`config.mk`:
```
export PLATFORM = ihp-sg13g2
export DESIGN_NAME = fma_align_sched
export DESIGN_NICKNAME = d
export VERILOG_FILES = /design/src/rtl/fma_pkg.sv /design/src/rtl/align_shift_calc.sv /design/src/rtl/fma_align_sched.sv
export SDC_FILE = /design/constraint.sdc
export NUM_CORES = 1
export LEC_CHECK = 0
export CAP_MARGIN = 40
export CORE_UTILIZATION = 65
export DETAILED_ROUTE_END_ITERATION = 8
export DONT_BUFFER_PORTS = 1
export PLACE_DENSITY_LB_ADDON = 0.05
export RECOVER_POWER = 100
export SYNTH_ARGS = -nofsm -noshare
export SYNTH_HDL_FRONTEND = slang
export SYNTH_SLANG_ARGS = --single-unit
```
`constraint.sdc`:
```
create_clock -name clk -period 4.8 [get_ports clk]
set_clock_uncertainty 0.15 [all_clocks]
set_input_delay 0.96 -clock clk [delete_from_list [all_inputs] [get_ports clk]]
set_output_delay 0.96 -clock clk [all_outputs]
set_load 0.03 [all_outputs]
```
`src/rtl/fma_pkg.sv`:
```
// Shared encodings, biases and lane geometry for the FMA exponent
// alignment scheduler and its shift/swap calculator.
package fma_pkg;

    typedef enum logic [1:0] {
        PRE_4L  = 2'b00,
        PRE_2L  = 2'b01,
        PRE_1L  = 2'b10,
        PRE_4LA = 2'b11
    } pre_e;

    localparam int unsigned EXP_W  = 20;
    localparam int unsigned SWAP_W = 4;
    localparam int unsigned TAG_W  = 4;

    localparam int unsigned LANE_W_4L = 5;
    localparam int unsigned LANE_W_2L = 10;
    localparam int unsigned LANE_W_1L = 20;
    localparam int unsigned OPND_W_2L = 8;
    localparam int unsigned OPND_W_1L = 16;

    localparam logic [LANE_W_4L-1:0] BIAS_4L = 5'd16;
    localparam logic [LANE_W_2L-1:0] BIAS_2L = 10'd30;
    localparam logic [LANE_W_1L-1:0] BIAS_1L = 20'd58;

    typedef struct packed {
        logic [EXP_W-1:0] e;
        logic [EXP_W-1:0] f;
        pre_e             pre;
        logic [TAG_W-1:0] tag;
        logic             src;
    } s1_t;

endpackage

```
`src/rtl/align_shift_calc.sv`:
```
// Combinational exponent-difference to alignment-shift/swap mapping
// for 4x5b, 2x10b and 1x20b lane configurations.
module align_shift_calc
    import fma_pkg::*;
(
    input  logic [EXP_W-1:0]  e,
    input  logic [EXP_W-1:0]  f,
    input  pre_e              pre,
    output logic [EXP_W-1:0]  ctl,
    output logic [SWAP_W-1:0] swap
);

    logic [LANE_W_4L-1:0] d5;
    logic [LANE_W_2L-1:0] d10;
    logic [LANE_W_1L-1:0] d20;

    always_comb begin
        ctl  = '0;
        swap = '0;
        d5   = '0;
        d10  = '0;
        d20  = '0;
        unique case (pre)
            PRE_2L: begin
                for (int j = 0; j < 2; j++) begin
                    d10 = {{(LANE_W_2L-OPND_W_2L){1'b0}},
                           e[j*OPND_W_2L +: OPND_W_2L]}
                        - {{(LANE_W_2L-OPND_W_2L){1'b0}},
                           f[j*OPND_W_2L +: OPND_W_2L]};
                    if (d10[LANE_W_2L-1]) begin
                        swap[2*j+1] = 1'b1;
                        ctl[j*LANE_W_2L +: LANE_W_2L] = BIAS_2L + d10;
                    end else begin
                        ctl[j*LANE_W_2L +: LANE_W_2L] = BIAS_2L - d10;
                    end
                end
            end
            PRE_1L: begin
                d20 = {{(LANE_W_1L-OPND_W_1L){1'b0}}, e[OPND_W_1L-1:0]}
                    - {{(LANE_W_1L-OPND_W_1L){1'b0}}, f[OPND_W_1L-1:0]};
                if (d20[LANE_W_1L-1]) begin
                    swap[3] = 1'b1;
                    ctl     = BIAS_1L + d20;
                end else begin
                    ctl     = BIAS_1L - d20;
                end
            end
            PRE_4L, PRE_4LA: begin
                for (int i = 0; i < 4; i++) begin
                    d5 = e[i*LANE_W_4L +: LANE_W_4L]
                       - f[i*LANE_W_4L +: LANE_W_4L];
                    if (d5[LANE_W_4L-1]) begin
                        swap[i] = 1'b1;
                        ctl[i*LANE_W_4L +: LANE_W_4L] = BIAS_4L + d5;
                    end else begin
                        ctl[i*LANE_W_4L +: LANE_W_4L] = BIAS_4L - d5;
                    end
                end
            end
        endcase
    end

endmodule

```
`src/rtl/fma_align_sched.sv`:
```
// Two-requester round-robin front end feeding a 2-stage align pipeline.
// Define FMA_ALIGN_SCHED_STATS_EN to add saturating per-requester grant counters.
module fma_align_sched
    import fma_pkg::*;
(
    input  logic              clk,
    input  logic              rst,
    input  logic              rq0_valid,
    output logic              rq0_ready,
    input  logic [EXP_W-1:0]  rq0_exp_e,
    input  logic [EXP_W-1:0]  rq0_exp_f,
    input  logic [1:0]        rq0_pre,
    input  logic [TAG_W-1:0]  rq0_tag,
    input  logic              rq1_valid,
    output logic              rq1_ready,
    input  logic [EXP_W-1:0]  rq1_exp_e,
    input  logic [EXP_W-1:0]  rq1_exp_f,
    input  logic [1:0]        rq1_pre,
    input  logic [TAG_W-1:0]  rq1_tag,
    output logic              out_valid,
    input  logic              out_ready,
    output logic [EXP_W-1:0]  out_ctl,
    output logic [SWAP_W-1:0] out_swap,
    output logic [1:0]        out_pre,
    output logic [TAG_W-1:0]  out_tag,
    output logic              out_src
`ifdef FMA_ALIGN_SCHED_STATS_EN
    ,
    output logic [15:0]       gnt_cnt0,
    output logic [15:0]       gnt_cnt1
`endif
);

    logic              last_grant;
    logic              s1_valid;
    s1_t               s1_q;
    s1_t               s1_d;
    logic              s2_adv;
    logic              s1_open;
    logic              gnt0;
    logic              gnt1;
    logic [EXP_W-1:0]  c_ctl;
    logic [SWAP_W-1:0] c_swap;

    assign s2_adv  = !out_valid || out_ready;
    assign s1_open = !s1_valid || s2_adv;

    // last_grant==1 means rq1 went last, so rq0 wins a tie
    assign gnt0 = rq0_valid && (!rq1_valid || last_grant);
    assign gnt1 = rq1_valid && (!rq0_valid || !last_grant);

    assign rq0_ready = gnt0 && s1_open && !rst;
    assign rq1_ready = gnt1 && s1_open && !rst;

    always_comb begin
        s1_d = '0;
        if (rq1_ready) begin
            s1_d.e   = rq1_exp_e;
            s1_d.f   = rq1_exp_f;
            s1_d.pre = pre_e'(rq1_pre);
            s1_d.tag = rq1_tag;
            s1_d.src = 1'b1;
        end else begin
            s1_d.e   = rq0_exp_e;
            s1_d.f   = rq0_exp_f;
            s1_d.pre = pre_e'(rq0_pre);
            s1_d.tag = rq0_tag;
            s1_d.src = 1'b0;
        end
    end

    align_shift_calc u_calc (
        .e    (s1_q.e),
        .f    (s1_q.f),
        .pre  (s1_q.pre),
        .ctl  (c_ctl),
        .swap (c_swap)
    );

    always_ff @(posedge clk) begin
        if (rst) begin
            last_grant <= 1'b1;
            s1_valid   <= 1'b0;
            s1_q       <= '0;
            out_valid  <= 1'b0;
            out_ctl    <= '0;
            out_swap   <= '0;
            out_pre    <= '0;
            out_tag    <= '0;
            out_src    <= 1'b0;
        end else begin
            if (rq0_ready) begin
                last_grant <= 1'b0;
            end else if (rq1_ready) begin
                last_grant <= 1'b1;
            end
            if (s1_open) begin
                s1_valid <= rq0_ready || rq1_ready;
                if (rq0_ready || rq1_ready) begin
                    s1_q <= s1_d;
                end
            end
            if (s2_adv) begin
                out_valid <= s1_valid;
                if (s1_valid) begin
                    out_ctl  <= c_ctl;
                    out_swap <= c_swap;
                    out_pre  <= s1_q.pre;
                    out_tag  <= s1_q.tag;
                    out_src  <= s1_q.src;
                end
            end
        end
    end

`ifdef FMA_ALIGN_SCHED_STATS_EN
    always_ff @(posedge clk) begin
        if (rst) begin
            gnt_cnt0 <= '0;
            gnt_cnt1 <= '0;
        end else begin
            if (rq0_ready && gnt_cnt0 != 16'hFFFF) begin
                gnt_cnt0 <= gnt_cnt0 + 16'd1;
            end
            if (rq1_ready && gnt_cnt1 != 16'hFFFF) begin
                gnt_cnt1 <= gnt_cnt1 + 16'd1;
            end
        end
    end
`endif

endmodule

```
== After elaboration in Yosys (flattened, before gate mapping) ==
Index checks and enable logic that the tools add are counted.
W data, S select, Z words.

* Equal/unequal tests: 3
* Reduce and logical (&&, ||, !) cells: 22
* Add/subtract/negate cells: 21
* Mux-type cells: 22

{| class="wikitable"
|+ Operator list
! cell !! number
|-
| $pmux W20 S3 || 1
|-
| $mux W47 || 1
|-
| $add A5 B10 Y10 const A || 2
|-
| $add A5 B5 Y5 const A || 4
|-
| $add A6 B20 Y20 const A || 1
|-
| $mux W10 || 2
|-
| $mux W20 || 1
|-
| $mux W5 || 4
|-
| $sub A5 B10 Y10 const A || 2
|-
| $sub A5 B5 Y5 || 4
|-
| $sub A5 B5 Y5 const A || 4
|-
| $sub A6 B20 Y20 const A || 1
|-
| $sub A8 B8 Y9 || 2
|-
| $sub A16 B16 Y17 || 1
|-
| $mux W1 || 11
|-
| $logic_and A1 B1 Y1 || 6
|-
| $logic_not A1 Y1 || 6
|-
| $logic_or A1 B1 Y1 || 5
|-
| $eq A2 B2 Y1 const B || 2
|-
| $reduce_and A2 Y1 || 2
|-
| $pmux W1 S3 || 1
|-
| $eq A2 B1 Y1 const B || 1
|-
| $logic_not A2 Y1 || 1
|-
| $pmux W1 S2 || 1
|-
| other kinds (2) || 2
|}

* Logic and storage cells: 81
* Output and inout port bits: 34
* Bits of input ports: 97
* Flip-flop bits (word level): 81

== Depth between registers and ports, before layout ==
Gate-level depths: netlist of run 1.

* Word-level depth: 7
* Depth in mapped cells: 15

== Hierarchy ==
Synthesis of run 1 repeated with hierarchy kept, for this count alone.

* Cell total of the unflattened synthesis: 1121
* Area, all modules: 14686.9 um^2

{| class="wikitable"
|+ Modules (own cells, without submodules)
! module !! times used !! cells an instance !! area each (um^2)
|-
| align_shift_calc || 1 || 699 || 7365.7
|-
| fma_align_sched || 1 || 422 || 7321.2
|}

== Least setup slack after synthesis of run 1 ==
OpenSTA, ideal clock, no wires.

* Path type: input -> output
* From: input port out_ready
* To: output port rq1_ready
* Data arrival time: 2.071 ns
* Slack: 1.619 ns
* Stages: 9
* Data required time: 3.690 ns
* Path through: nand2b_1 or2_1 buf_1 and2_1 nand3_1 buf_1 buf_1 buf_1 inv_1

* Cells in the longest elaborated chain, start to end: 4

{| class="wikitable"
|+ Ends and longest elaborated chain
! item !! RTL line !! RTL
|-
| from (decl) || fma_align_sched.sv:21 || <nowiki>input logic out_ready,</nowiki>
|-
| $logic_or A1 B1 Y1 || fma_align_sched.sv:45 || <nowiki>assign s2_adv = !out_valid || out_ready;</nowiki>
|-
| $logic_or A1 B1 Y1 || fma_align_sched.sv:46 || <nowiki>assign s1_open = !s1_valid || s2_adv;</nowiki>
|-
| $logic_and A1 B1 Y1 (2 in series) || fma_align_sched.sv:53 || <nowiki>assign rq1_ready = gnt1 && s1_open && !rst;</nowiki>
|-
| to (decl) || fma_align_sched.sv:15 || <nowiki>output logic rq1_ready,</nowiki>
|}

No other way between the ends.

== Worst setup path after layout of run 1 ==
Ends and elaborated chain as after synthesis.

==> load_flow_metrics.sql, run 1 <==
INSERT INTO impl_metrics (metric_group, metric, value, unit) VALUES
('outcome', 'run_status', 'finished, violations left', ''),
('outcome', 'failed_checks', 'fanout limit', ''),
('synthesis', 'yosysTopAreaCell', 'dfrbpq_1', ''),
('setup_path', 'cp-start-kind', 'primary input', ''),
('synthesis', 'synthFlopType', 'dfrbpq_1', ''),
('sta', 'number_of_max_fanout_violations_in_the_final_report', '1', ''),
('clocking', 'postCtsSetupBuffers', '0', ''),
('layout', 'antenna_cells_inserted', '0', ''),
('synthesis', 'synthSimpleGateAreaFrac', '33.7', '%'),
('synthesis', 'yosys-top-cells-area', 'dfrbpq_1, nor2_1, mux2_1', ''),
('sta', 'worstMarginPinSlew', '0.598', 'ns'),
('layout', 'most_frequent_cells_in_the_layout', 'nor2_1, nand2_1, o21ai_1, dfrbpq_1, tiehi', ''),
('layout', 'fill_cells', '1095', ''),
('grt', 'grt.overflow.total', '0', ''),
('synthesis', 'share_of_the_synthesized_netlist_area_taken_by_xor_and_xnor_gates', '6.52', '%'),
('sta', 'max_clock_freq', '306', 'MHz'),
('sta', 'setup_total_negative_slack', '0', 'ns'),
('synthesis', 'synth_cell_types', '37', ''),
('min_path', 'timing.hold.worst.class', 'flop to flop', ''),
('layout', 'synthesis_to_layout_area_growth', '6.03', '%'),
('synthesis', 'netlist_instances', '1100', ''),
('route', 'finalWirelength', '31300', 'µm'),
('sta', 'finalHoldViolations', '0', ''),
('clocking', 'worstSkewPairLatency', '0.30', 'ns'),
('synthesis', 'yosys_register_bits', '81', ''),
('setup_path', 'kind_of_end_point_of_the_critical_path', 'primary output', ''),
('setup_path', 'r2r_end', 'out_ctl[15]', ''),
('die', 'coreArea', '21200', 'µm²'),
('setup_path', 'worst-endpoint-required', '3.69', 'ns'),
('synthesis', 'mappedNetlistArea', '14300', 'µm²'),
('placed_design', 'post_detail_place_hpwl', '25000', 'µm'),
('synthesis', 'synth_top_area_share', '27.8', '%'),
('layout', 'final_util', '71.2', '%'),
('synthesis', 'synth-compound-area-share', '16.3', '%'),
('clocking', 'cts-hold-fix-buffers', '0', ''),
('placed_design', 'port-buffer-count', '0', ''),
('grt', 'grt_pass1_vias', '7479', ''),
('clocking', 'cts_num_sinks', '81', ''),
('die', 'ioPinCount', '131', ''),
('grt', 'grt_antenna_before_repair', '0', ''),
('layout', 'multi_input_area', '9200', 'µm²'),
('sta', 'slew_headroom', '76.1', '%'),
('setup_path', 'crit_path_max_fanout', '8', ''),
('setup_path', 'ff2ff_path_depth', '12', ''),
('route', 'vias', '7713', ''),
('grt', 'grt_usage', '12.4', '%'),
('run', 'max_cap_violations', '0', ''),
('synthesis', 'muxShareOfSynthArea', '8.14', '%'),
('sta', 'slew_viol_final', '0', ''),
('grt', 'largest_net_degree_at_the_start_of_global_routing', '65', ''),
('layout', 'seqCellArea', '3970', 'µm²'),
('setup_path', 'critical_path.startpoint', 'out_ready', ''),
('setup_path', 'endpoint', 'rq1_ready', ''),
('layout', 'post_layout_nonfiller_instances', '1171', ''),
('route', 'avgViaCountPerCell', '6.59', ''),
('sta', 'rsz0062_at_grt', 'no', ''),
('layout', 'drive_gt1_share', '2.82', '%'),
('clocking', 'count_of_instances_resized_after_the_clock_tree_is_built', '0', ''),
('synthesis', 'largest_family_of_logic_cells_by_synthesized_area', 'simple AND/OR/NAND/NOR gates', ''),
('synthesis', 'ys_warn_count', '1', ''),
('route', 'drt_iter0_markers', '558', ''),
('clocking', 'clock_transition_time_at_the_flip_flop_clock_pins_of_the_worst_setup_and_hold_paths', '0.03', 'ns'),
('die', 'placement_rows', '38', ''),
('clocking', 'cts_inserted_buffers', '17', ''),
('layout', 'layout_commonest_cell', 'nor2_1', ''),
('clocking', 'h-tree-depth', '4', ''),
('sta', 'post_route_worst_setup_slack', '1.54', 'ns'),
('die', 'die_width', '183', 'µm'),
('synthesis', 'synthesis.area_per_instance', '13.0', 'µm²'),
('pwr', 'vdd_drop_max', '2.42', 'mV'),
('route', 'drt-wirelength-per-cell', '26.7', 'µm');
-- sequential cells by signal (all words and copies together) (netlist names) --
register and flops:
s1_q 47, out_ctl 20, out_swap 4, out_tag 4
out_pre 2, last_grant 1, out_src 1, out_valid 1
s1_valid 1
-- cell type report --
cell class | count | share of cell area (%)
flip-flops and latches | 81 | 26.2
multi-input cells | 898 | 60.8
repair buffers | 57 | 2.74
inverters | 22 | 0.792
clock inverters | 15 | 0.540
clock buffers | 17 | 4.96
tie cells | 81 | 3.89
-- synth_stat cells (27+ instances only) --
cell and n:
nand2b_1 37, nor2_1 164, o21ai_1 82, dfrbpq_1 81, buf_1 60, a221oi_1 34, nand2_1 88, nor3_1 72
xnor2_1 51, nor2b_1 27, a21oi_1 78, mux2_1 64
-- worst min path at each step --
stage	startpoint	to	slack [ns]	depth (start not counted)
6_report	s1_q[2]	out_tag[1]	0.14	2
5_1_grt	s1_q[2]	out_tag[1]	0.16	2
4_1_cts	s1_q[2]	out_tag[1]	0.14	2
3_5_place_dp	s1_q[2]	out_tag[1]	0.13	2
3_3_place_gp	s1_q[2]	out_tag[1]	0.13	2
2_1_floorplan	s1_q[0]	out_src	0.12	2
-- metrics by stage --
step,area (µm²),total power (W)
6_report,15100,0.00263
5_1_grt,15100,0.00276
3_3_place_gp,14300,0.00185
3_5_place_dp,14300,0.00186
2_1_floorplan,14800,0.00173
4_1_cts,15100,0.00262
-- routing by layer --
layer,global-route usage (%),vias to the layer above,wire length (µm)
Metal5,0,-,132
Metal4,0.387,10,1410
Metal3,21.2,239,15100
Metal2,28.8,3532,14600
Metal1,-,3932,-
-- report_power, final --
group | internal, W | switching [W]
Clock | 0.000508 | 0.000243
Sequential | 0.000985 | 0.0000633
Combinational | 0.000328 | 0.000498
-- kinds of logic after synthesis --
group / count (synthesis)
simple gates: 544
compound gates: 226
buf+inv: 120
flops: 81
xor+xnor: 64
mux: 64
other cells: 1
-- critical path, stage by stage --
cell      delay (ns)
nand2b_1        0.08
or2_1           0.13
and2_1          0.14
nand3_1         0.50
inv_1           0.32
Power figures use the tool's default switching activity.
==> run 2, diff against run 1 <==
Settings changed: ABC_AREA set to 1, CORE_UTILIZATION 65 to 58.
Clock period 4.8 ns to 2.9 ns, I/O delays scaled along.
==> run 2 against run 1 <==
The run still ends with fanout limit unresolved. Core utilization decreased by 3.9 points. Count of clock-buffer cells in the layout unchanged. Highest routed layer unchanged. Critical path type is now flop to flop. Largest power group unchanged. Final area decreased by 16%. Setup slack got worse by 1.1 ns. Critical endpoint is now out_ctl[15].
==> load_flow_metrics.sql, run 2 <==
INSERT INTO impl_metrics (metric_group, metric, value, unit) VALUES
('min_path', 'min_delay_path_depth', '2', ''),
('sta', 'worstMarginPinSlew', '0.292', 'ns'),
('setup_path', 'cp-start-kind', 'flop', ''),
('setup_path', 'path_common_cell', 'nand2_2', ''),
('synthesis', 'synthSimpleGateAreaFrac', '25.6', '%'),
('setup_path', 'critPathKind', 'flop to flop', ''),
('route', 'dr_wl_metal3', '11600', 'µm'),
('clocking', 'worstSkewPairLatency', '0.29', 'ns'),
('clocking', 'number_of_buffers_on_the_longest_clock_path', '2', ''),
('min_path', 'timing.hold.worst.class', 'flop to flop', ''),
('clocking', 'cts-hold-fix-buffers', '0', ''),
('clocking', 'postCtsSetupBuffers', '0', ''),
('layout', 'drive_gt1_share', '5.74', '%'),
('synthesis', 'synthFlopType', 'dfrbpq_1', ''),
('sta', 'timing.final.crit_share', '85.4', '%'),
('setup_path', 'worst-endpoint-required', '2.92', 'ns'),
('sta', 'final_period_minus_worst_setup_slack', '2.48', 'ns'),
('setup_path', 'ff2ff_path_depth', '22', ''),
('setup_path', 'critPathMaxStageDelay', '0.22', 'ns'),
('synthesis', 'synth_top_area_share', '35.0', '%'),
('pwr', 'vdd_drop_max', '12.3', 'mV'),
('pwr', 'post_route_total_power', '0.00408', 'W'),
('synthesis', 'yosys-top-cells-area', 'dfrbpq_1, o21ai_1, a21oi_1', ''),
('run', 'max_cap_violations', '0', ''),
('grt', 'grt_usage', '10.7', '%'),
('setup_path', 'r2r_end', 'out_ctl[15]', ''),
('sta', 'rsz0062_at_grt', 'no', ''),
('sta', 'number_of_max_fanout_violations_in_the_final_report', '1', ''),
('route', 'routed_length_on_metal4', '776', 'µm'),
('route', 'post-route-drc-count', '0', ''),
('grt', 'grt_antenna_before_repair', '0', ''),
('setup_path', 'crit_path_max_fanout', '8', ''),
('route', 'drt_iter0_markers', '367', ''),
('setup_path', 'regToRegStartpoint', 's1_q[27]', ''),
('grt', 'grt_pass1_wl', '38100', 'µm'),
('synthesis', 'synth-compound-area-share', '25.8', '%'),
('synthesis', 'muxShareOfSynthArea', '0', '%'),
('clocking', 'clock_tree_from_tritoncts', 'built', ''),
('synthesis', 'largest_family_of_logic_cells_by_synthesized_area', 'compound AO/OA/AOI/OAI gates', ''),
('sta', 'finalHoldViolations', '0', ''),
('die', 'floorplan.die_area', '30500', 'µm²'),
('route', 'avgViaCountPerCell', '6.02', ''),
('grt', 'grt_pass1_vias', '6292', ''),
('sta', 'finalHoldWorstSlack', '0.180', 'ns'),
('outcome', 'run_status', 'finished, violations left', ''),
('placed_design', 'post_detail_place_hpwl', '19900', 'µm'),
('synthesis', 'mappedNetlistArea', '11300', 'µm²'),
('layout', 'synthesis_to_layout_area_growth', '12.5', '%'),
('placed_design', 'gp_congestion', '0.566', ''),
('die', 'floorplan.initialDensity', '59.8', '%'),
('synthesis', 'share_of_the_synthesized_netlist_area_taken_by_xor_and_xnor_gates', '5.12', '%'),
('clocking', 'clockRootBuffer', 'buf_8', ''),
('synthesis', 'synth_cell_types', '30', ''),
('die', 'chipHeight', '175', 'µm'),
('synthesis', 'seq_area_frac_synth', '35.0', '%'),
('grt', 'grt.overflow.total', '0', ''),
('sta', 'setup_total_negative_slack', '0', 'ns'),
('sta', 'max_clock_freq', '404', 'MHz'),
('layout', 'top_regs', 's1_q x47, out_ctl x20', ''),
('clocking', 'clock_transition_time_at_the_flip_flop_clock_pins_of_the_worst_setup_and_hold_paths', '0.03', 'ns'),
('clocking', 'h-tree-depth', '4', ''),
('clocking', 'cts_num_sinks', '81', ''),
('die', 'coreArea', '18900', 'µm²'),
('pwr', 'power_per_cell_area', '320', 'nW/µm²'),
('die', 'die_width', '175', 'µm'),
('route', 'drt-wirelength-per-cell', '23.1', 'µm'),
('setup_path', 'critical_path.cell_chain', 'inv_2 > nand2_2 > a21oi_1 > nand2_2 > nand3_1 > nand2_2 > nand2_2 > nand3_1 > nand3_1 > nand2_1 > nand2_1 > nand2_1 > nand2_2 > nand2_2 > a21oi_1 > buf_1 > nand2_1 > nand2_1 > nand2_2 > nand2_2 > nand3_1 > a21oi_2', ''),
('synthesis', 'synth_commonest_cells', 'o21ai_1, a21oi_1, nand2_1', ''),
('setup_path', 'critical_path_s_top_delay_family', 'simple AND/OR/NAND/NOR gates', ''),
('setup_path', 'crit_cells', '22', ''),
('layout', 'largest_register_ffs', '47', ''),
('layout', 'layout_commonest_cell', 'o21ai_1', ''),
('route', 'metal2Wirelength', '11800', 'µm'),
('synthesis', 'synthesis.area_per_instance', '12.4', 'µm²'),
('die', 'taps', '0', ''),
('sta', 'slew_headroom', '88.4', '%'),
('setup_path', 'critical_path_arrival', '2.50', 'ns'),
('synthesis', 'ys_warn_count', '1', ''),
('synthesis', 'yosysTopAreaCell', 'dfrbpq_1', ''),
('sta', 'report.final.setup_viol', '0', ''),
('setup_path', 'kind_of_end_point_of_the_critical_path', 'flop', ''),
('route', 'vias', '6293', ''),
('route', 'finalWirelength', '24100', 'µm'),
('route', 'drt_pre_antenna_iters', '4', ''),
('route', 'postRouteAntennaNets', '0', ''),
('min_path', 'hold_end', 'out_tag[1]', ''),
('placed_design', 'port-buffer-count', '0', ''),
('setup_path', 'r2r_setup_slack', '0.42', 'ns'),
('grt', 'largest_net_degree_at_the_start_of_global_routing', '17', ''),
('clocking', 'cts_inserted_buffers', '17', ''),
('min_path', 'holdCritStartpoint', 's1_q[2]', ''),
('layout', 'nets', '1129', ''),
('synthesis', 'netlist_instances', '914', ''),
('layout', 'largest-register', 's1_q', ''),
('synthesis', 'leading_cell_type_by_number_of_instances_after_synthesis', 'o21ai_1', ''),
('outcome', 'failed_checks', 'fanout limit', ''),
('setup_path', 'cpMaxStageDelayCell', 'buf_1', ''),
('die', 'placement_rows', '36', ''),
('sta', 'slew_viol_final', '0', ''),
('layout', 'antenna_cells_inserted', '0', ''),
('setup_path', 'wp_buf_inv', '2', ''),
('die', 'ioPinCount', '131', ''),
('synthesis', 'yosys_register_bits', '81', ''),
('clocking', 'count_of_instances_resized_after_the_clock_tree_is_built', '0', ''),
('layout', 'most_frequent_cells_in_the_layout', 'o21ai_1, a21oi_1, nand2_1, inv_1', ''),
('pwr', 'power.leakage', '445', 'nW');
## run 2: metal layers
layer | global-route usage, % | share of wire [%] | up-vias
Metal1 | - | - | 3280
Metal2 | 25.1 | 49 | 2829
Metal3 | 18.2 | 48 | 182
Metal4 | 0.163 | 3.2 | 2
Metal5 | 0 | 0.037 | -
## run 2: kinds of logic (layout without fill, tap and decap cells)
| kind of cell | count (synthesis) | after routing |
|---|---|---|
| and+or+nand+nor | 342 | 342 |
| AOI/OAI and AO/OA | 310 | 310 |
| buffers and inverters | 140 | 191 |
| DFF | 81 | 81 |
| xor gates and xnor gates | 40 | 40 |
| other | 1 | 81 |
## run 2: where the power goes
| group | switching, W | internal [W] |
|---|---|---|
| Sequential | 0.0000846 | 0.00164 |
| Combinational | 0.000757 | 0.000377 |
| Clock | 0.000383 | 0.000840 |
| Total | 0.00122 | 0.00285 |
## run 2: worst max path at each step
stage                        start     endpoint  slack [ns]
final                     s1_q[27]  out_ctl[15]        0.42
after global routing      s1_q[27]  out_ctl[15]        0.14
after CTS                 s1_q[33]   out_ctl[9]        0.55
after detailed placement  s1_q[27]  out_ctl[15]        0.58
after global placement    s1_q[33]   out_ctl[4]        0.67
after floorplan                rst    rq1_ready        0.75
## run 2: through the flow
step	cell area, µm²	cells	setup slack, ns	utilization, %
3_5_place_dp	12000	1013	0.584	63.2
2_1_floorplan	11900	994	0.751	-
6_report	12700	1045	0.424	67.3
3_3_place_gp	12000	1013	0.668	63.2
5_1_grt	12700	1045	0.139	67.3
4_1_cts	12800	1045	0.553	67.6
## run 2: final cells by class
| type | count | area, µm² |
|---|---|---|
| fillers | 1014 | 6200 |
| clock inverters | 15 | 81.6 |
| multi-input cells | 692 | 6360 |
| repair buffers | 63 | 459 |
| flip-flops and latches | 81 | 3970 |
| inverters | 96 | 544 |
| clock buffers | 17 | 749 |
| tie cells | 81 | 588 |
## run 2: worst register-to-register path, stage delays in order, from the launching register on
cell and delay, ns:
dfrbpq_1 0.21, inv_2 0.04, nand2_2 0.05, a21oi_1 0.13, nand2_2 0.07, nand3_1 0.08
nand2_2 0.07, nand2_2 0.04, nand3_1 0.15, nand3_1 0.11, nand2_1 0.10, nand2_1 0.07
nand2_1 0.12, nand2_2 0.07, nand2_2 0.07, a21oi_1 0.18, buf_1 0.22, nand2_1 0.11
nand2_1 0.07, nand2_2 0.05, nand2_2 0.03, nand3_1 0.09, a21oi_2 0.07
==> run 3, diff against run 2 <==
Settings changed: CORE_UTILIZATION 58 to 43, MAX_ROUTING_LAYER set to Metal4.
==> run 3 against run 2 <==
The run still ends with fanout limit unresolved. Final cell count grew 0.48%. Total power grew 0.11%. Combinational power barely moved. Global-route usage is 1.6 points higher. Sequential power hardly changed. Critical path type unchanged. Critical endpoint is now out_ctl[6]. Largest cell class unchanged.
==> load_flow_metrics.sql, run 3 (synthesis results as in run 2) <==
INSERT INTO impl_metrics (metric_group, metric, value, unit) VALUES
('placed_design', 'port-buffer-count', '0', ''),
('setup_path', 'crit_path_max_fanout', '7', ''),
('clocking', 'count_of_instances_resized_after_the_clock_tree_is_built', '0', ''),
('clocking', 'worstSkewPairLatency', '0.31', 'ns'),
('setup_path', 'kind_of_end_point_of_the_critical_path', 'flop', ''),
('pwr', 'vdd_drop_max', '7.85', 'mV'),
('die', 'chipHeight', '197', 'µm'),
('clocking', 'number_of_buffers_on_the_longest_clock_path', '2', ''),
('sta', 'slew_headroom', '86.0', '%'),
('clocking', 'h-tree-depth', '4', ''),
('route', 'vias', '6151', ''),
('layout', 'largest_register_ffs', '47', ''),
('layout', 'top_regs', 's1_q x47, out_ctl x20', ''),
('placed_design', 'placedInstanceArea', '12000', 'µm²'),
('outcome', 'run_status', 'finished, violations left', ''),
('min_path', 'holdCritStartpoint', 's1_q[0]', ''),
('route', 'drt_pre_antenna_iters', '5', ''),
('run', 'max_cap_violations', '0', ''),
('sta', 'finalHoldWorstSlack', '0.162', 'ns'),
('setup_path', 'path_common_cell', 'nor2_1', ''),
('layout', 'most_frequent_cells_in_the_layout', 'o21ai_1, a21oi_1, nand2_1, inv_1', ''),
('grt', 'grt_pass1_wl', '40100', 'µm'),
('layout', 'nets', '1134', ''),
('route', 'post-route-drc-count', '0', ''),
('die', 'die_width', '197', 'µm'),
('route', 'routed_length_on_metal4', '486', 'µm'),
('sta', 'number_of_max_fanout_violations_in_the_final_report', '1', ''),
('pwr', 'power_per_cell_area', '319', 'nW/µm²'),
('route', 'finalWirelength', '25300', 'µm'),
('route', 'drt_iter0_markers', '289', ''),
('placed_design', 'post_detail_place_hpwl', '21100', 'µm'),
('route', 'drt-wirelength-per-cell', '24.1', 'µm'),
('die', 'floorplan.die_area', '38900', 'µm²'),
('layout', 'layout.cell_area.non_filler', '12800', 'µm²'),
('setup_path', 'critical_path_arrival', '2.48', 'ns'),
('layout', 'antenna_cells_inserted', '0', ''),
('setup_path', 'wp_buf_inv', '5', ''),
('clocking', 'cts_num_sinks', '81', ''),
('sta', 'worstMarginPinSlew', '0.351', 'ns'),
('min_path', 'timing.hold.worst.class', 'flop to flop', ''),
('clocking', 'clock_tree_from_tritoncts', 'built', ''),
('route', 'metal2Wirelength', '11900', 'µm'),
('layout', 'largest-register', 's1_q', ''),
('route', 'postRouteAntennaNets', '0', ''),
('grt', 'grt.overflow.total', '0', ''),
('setup_path', 'cp-start-kind', 'flop', ''),
('die', 'taps', '0', ''),
('placed_design', 'gp_congestion', '0.785', ''),
('grt', 'grt_usage', '12.3', '%'),
('setup_path', 'critical_path.cell_chain', 'inv_1 > nor2_1 > inv_1 > nand2_1 > nor2_1 > inv_1 > o21ai_1 > nand3_1 > nand2_1 > nand2_2 > nand2_2 > nand2_2 > nand2_2 > a21oi_1 > inv_4 > buf_1 > nor2_1 > nor2_1 > nor2_1 > a22oi_1 > a21oi_1', ''),
('clocking', 'postCtsSetupBuffers', '0', ''),
('route', 'dr_wl_metal3', '12900', 'µm'),
('sta', 'timing.final.crit_share', '84.5', '%'),
('sta', 'rsz0062_at_grt', 'no', ''),
('sta', 'max_clock_freq', '408', 'MHz'),
('clocking', 'cts-hold-fix-buffers', '0', ''),
('grt', 'largest_net_degree_at_the_start_of_global_routing', '17', ''),
('setup_path', 'cpMaxStageDelayCell', 'o21ai_1', ''),
('sta', 'report.final.setup_viol', '0', ''),
('setup_path', 'worst-endpoint-required', '2.93', 'ns'),
('sta', 'slew_viol_final', '0', ''),
('route', 'avgViaCountPerCell', '5.86', ''),
('clocking', 'clockRootBuffer', 'buf_8', ''),
('die', 'floorplan.initialDensity', '44.1', '%'),
('grt', 'grt_antenna_before_repair', '0', ''),
('die', 'placement_rows', '42', ''),
('layout', 'layout_commonest_cell', 'o21ai_1', ''),
('grt', 'grt_pass1_vias', '6433', ''),
('pwr', 'power.leakage', '843', 'nW'),
('sta', 'finalHoldViolations', '0', ''),
('outcome', 'failed_checks', 'fanout limit', ''),
('sta', 'final_period_minus_worst_setup_slack', '2.45', 'ns'),
('sta', 'setup_total_negative_slack', '0', 'ns'),
('setup_path', 'regToRegStartpoint', 's1_q[33]', ''),
('die', 'coreArea', '25700', 'µm²'),
('clocking', 'cts_inserted_buffers', '17', ''),
('setup_path', 'critPathMaxStageDelay', '0.25', 'ns'),
('setup_path', 'critical_path_s_top_delay_family', 'simple AND/OR/NAND/NOR gates', ''),
('clocking', 'clock_transition_time_at_the_flip_flop_clock_pins_of_the_worst_setup_and_hold_paths', '0.03', 'ns'),
('die', 'ioPinCount', '131', ''),
('layout', 'drive_gt1_share', '5.71', '%'),
('layout', 'synthesis_to_layout_area_growth', '12.8', '%'),
('setup_path', 'critPathKind', 'flop to flop', ''),
('setup_path', 'critical_path.startpoint', 's1_q[33]', '');
-- run 3: per-stage QoR --
stage / util (%) / setup WS, ns / power (W) / cells
final: 49.8 / 0.449 / 0.00408 / 1050
after global routing: 49.8 / 0.129 / 0.00431 / 1050
after CTS: 50.0 / 0.529 / 0.00411 / 1050
after detailed placement: 46.7 / 0.543 / 0.00286 / 1018
after global placement: 46.7 / 0.585 / 0.00283 / 1018
after floorplan: - / 0.751 / 0.00261 / 994
-- run 3: worst paths after layout --
path,endpoint,slack [ns],depth (start not counted)
max reg2reg,out_ctl[6],0.45,21
min,out_src,0.16,2
max,out_ctl[6],0.45,21
min reg2reg,out_src,0.16,2
-- run 3: area by class of cell --
type,count,area [µm²]
tie cells,81,588
inverters,96,544
multi-input cells,692,6360
fillers,1614,12900
repair buffers,68,494
clock inverters,15,81.6
clock buffers,17,749
flip-flops and latches,81,3970
-- run 3: metal layers --
layer	vias to the layer above	GRT usage, %	part of all wire, %
Metal5	-	-	0
Metal4	0	0	1.9
Metal3	97	16.5	51
Metal2	2767	19.2	47
Metal1	3287	-	-
-- run 3: worst reg2reg max path, delay by kind of cell, from the launching register on --
kind / cells / stage delay, ns
AO/OA/AOI/OAI: 4 / 0.58
buffers and inverters: 5 / 0.35
flip-flops: 1 / 0.18
AND/OR/NAND/NOR: 12 / 1.08
-- run 3: where the power goes --
group	internal, W	switching [W]
Sequential	0.00164	0.0000842
Combinational	0.000379	0.000746
Clock	0.000841	0.000395
Total	0.00286	0.00122
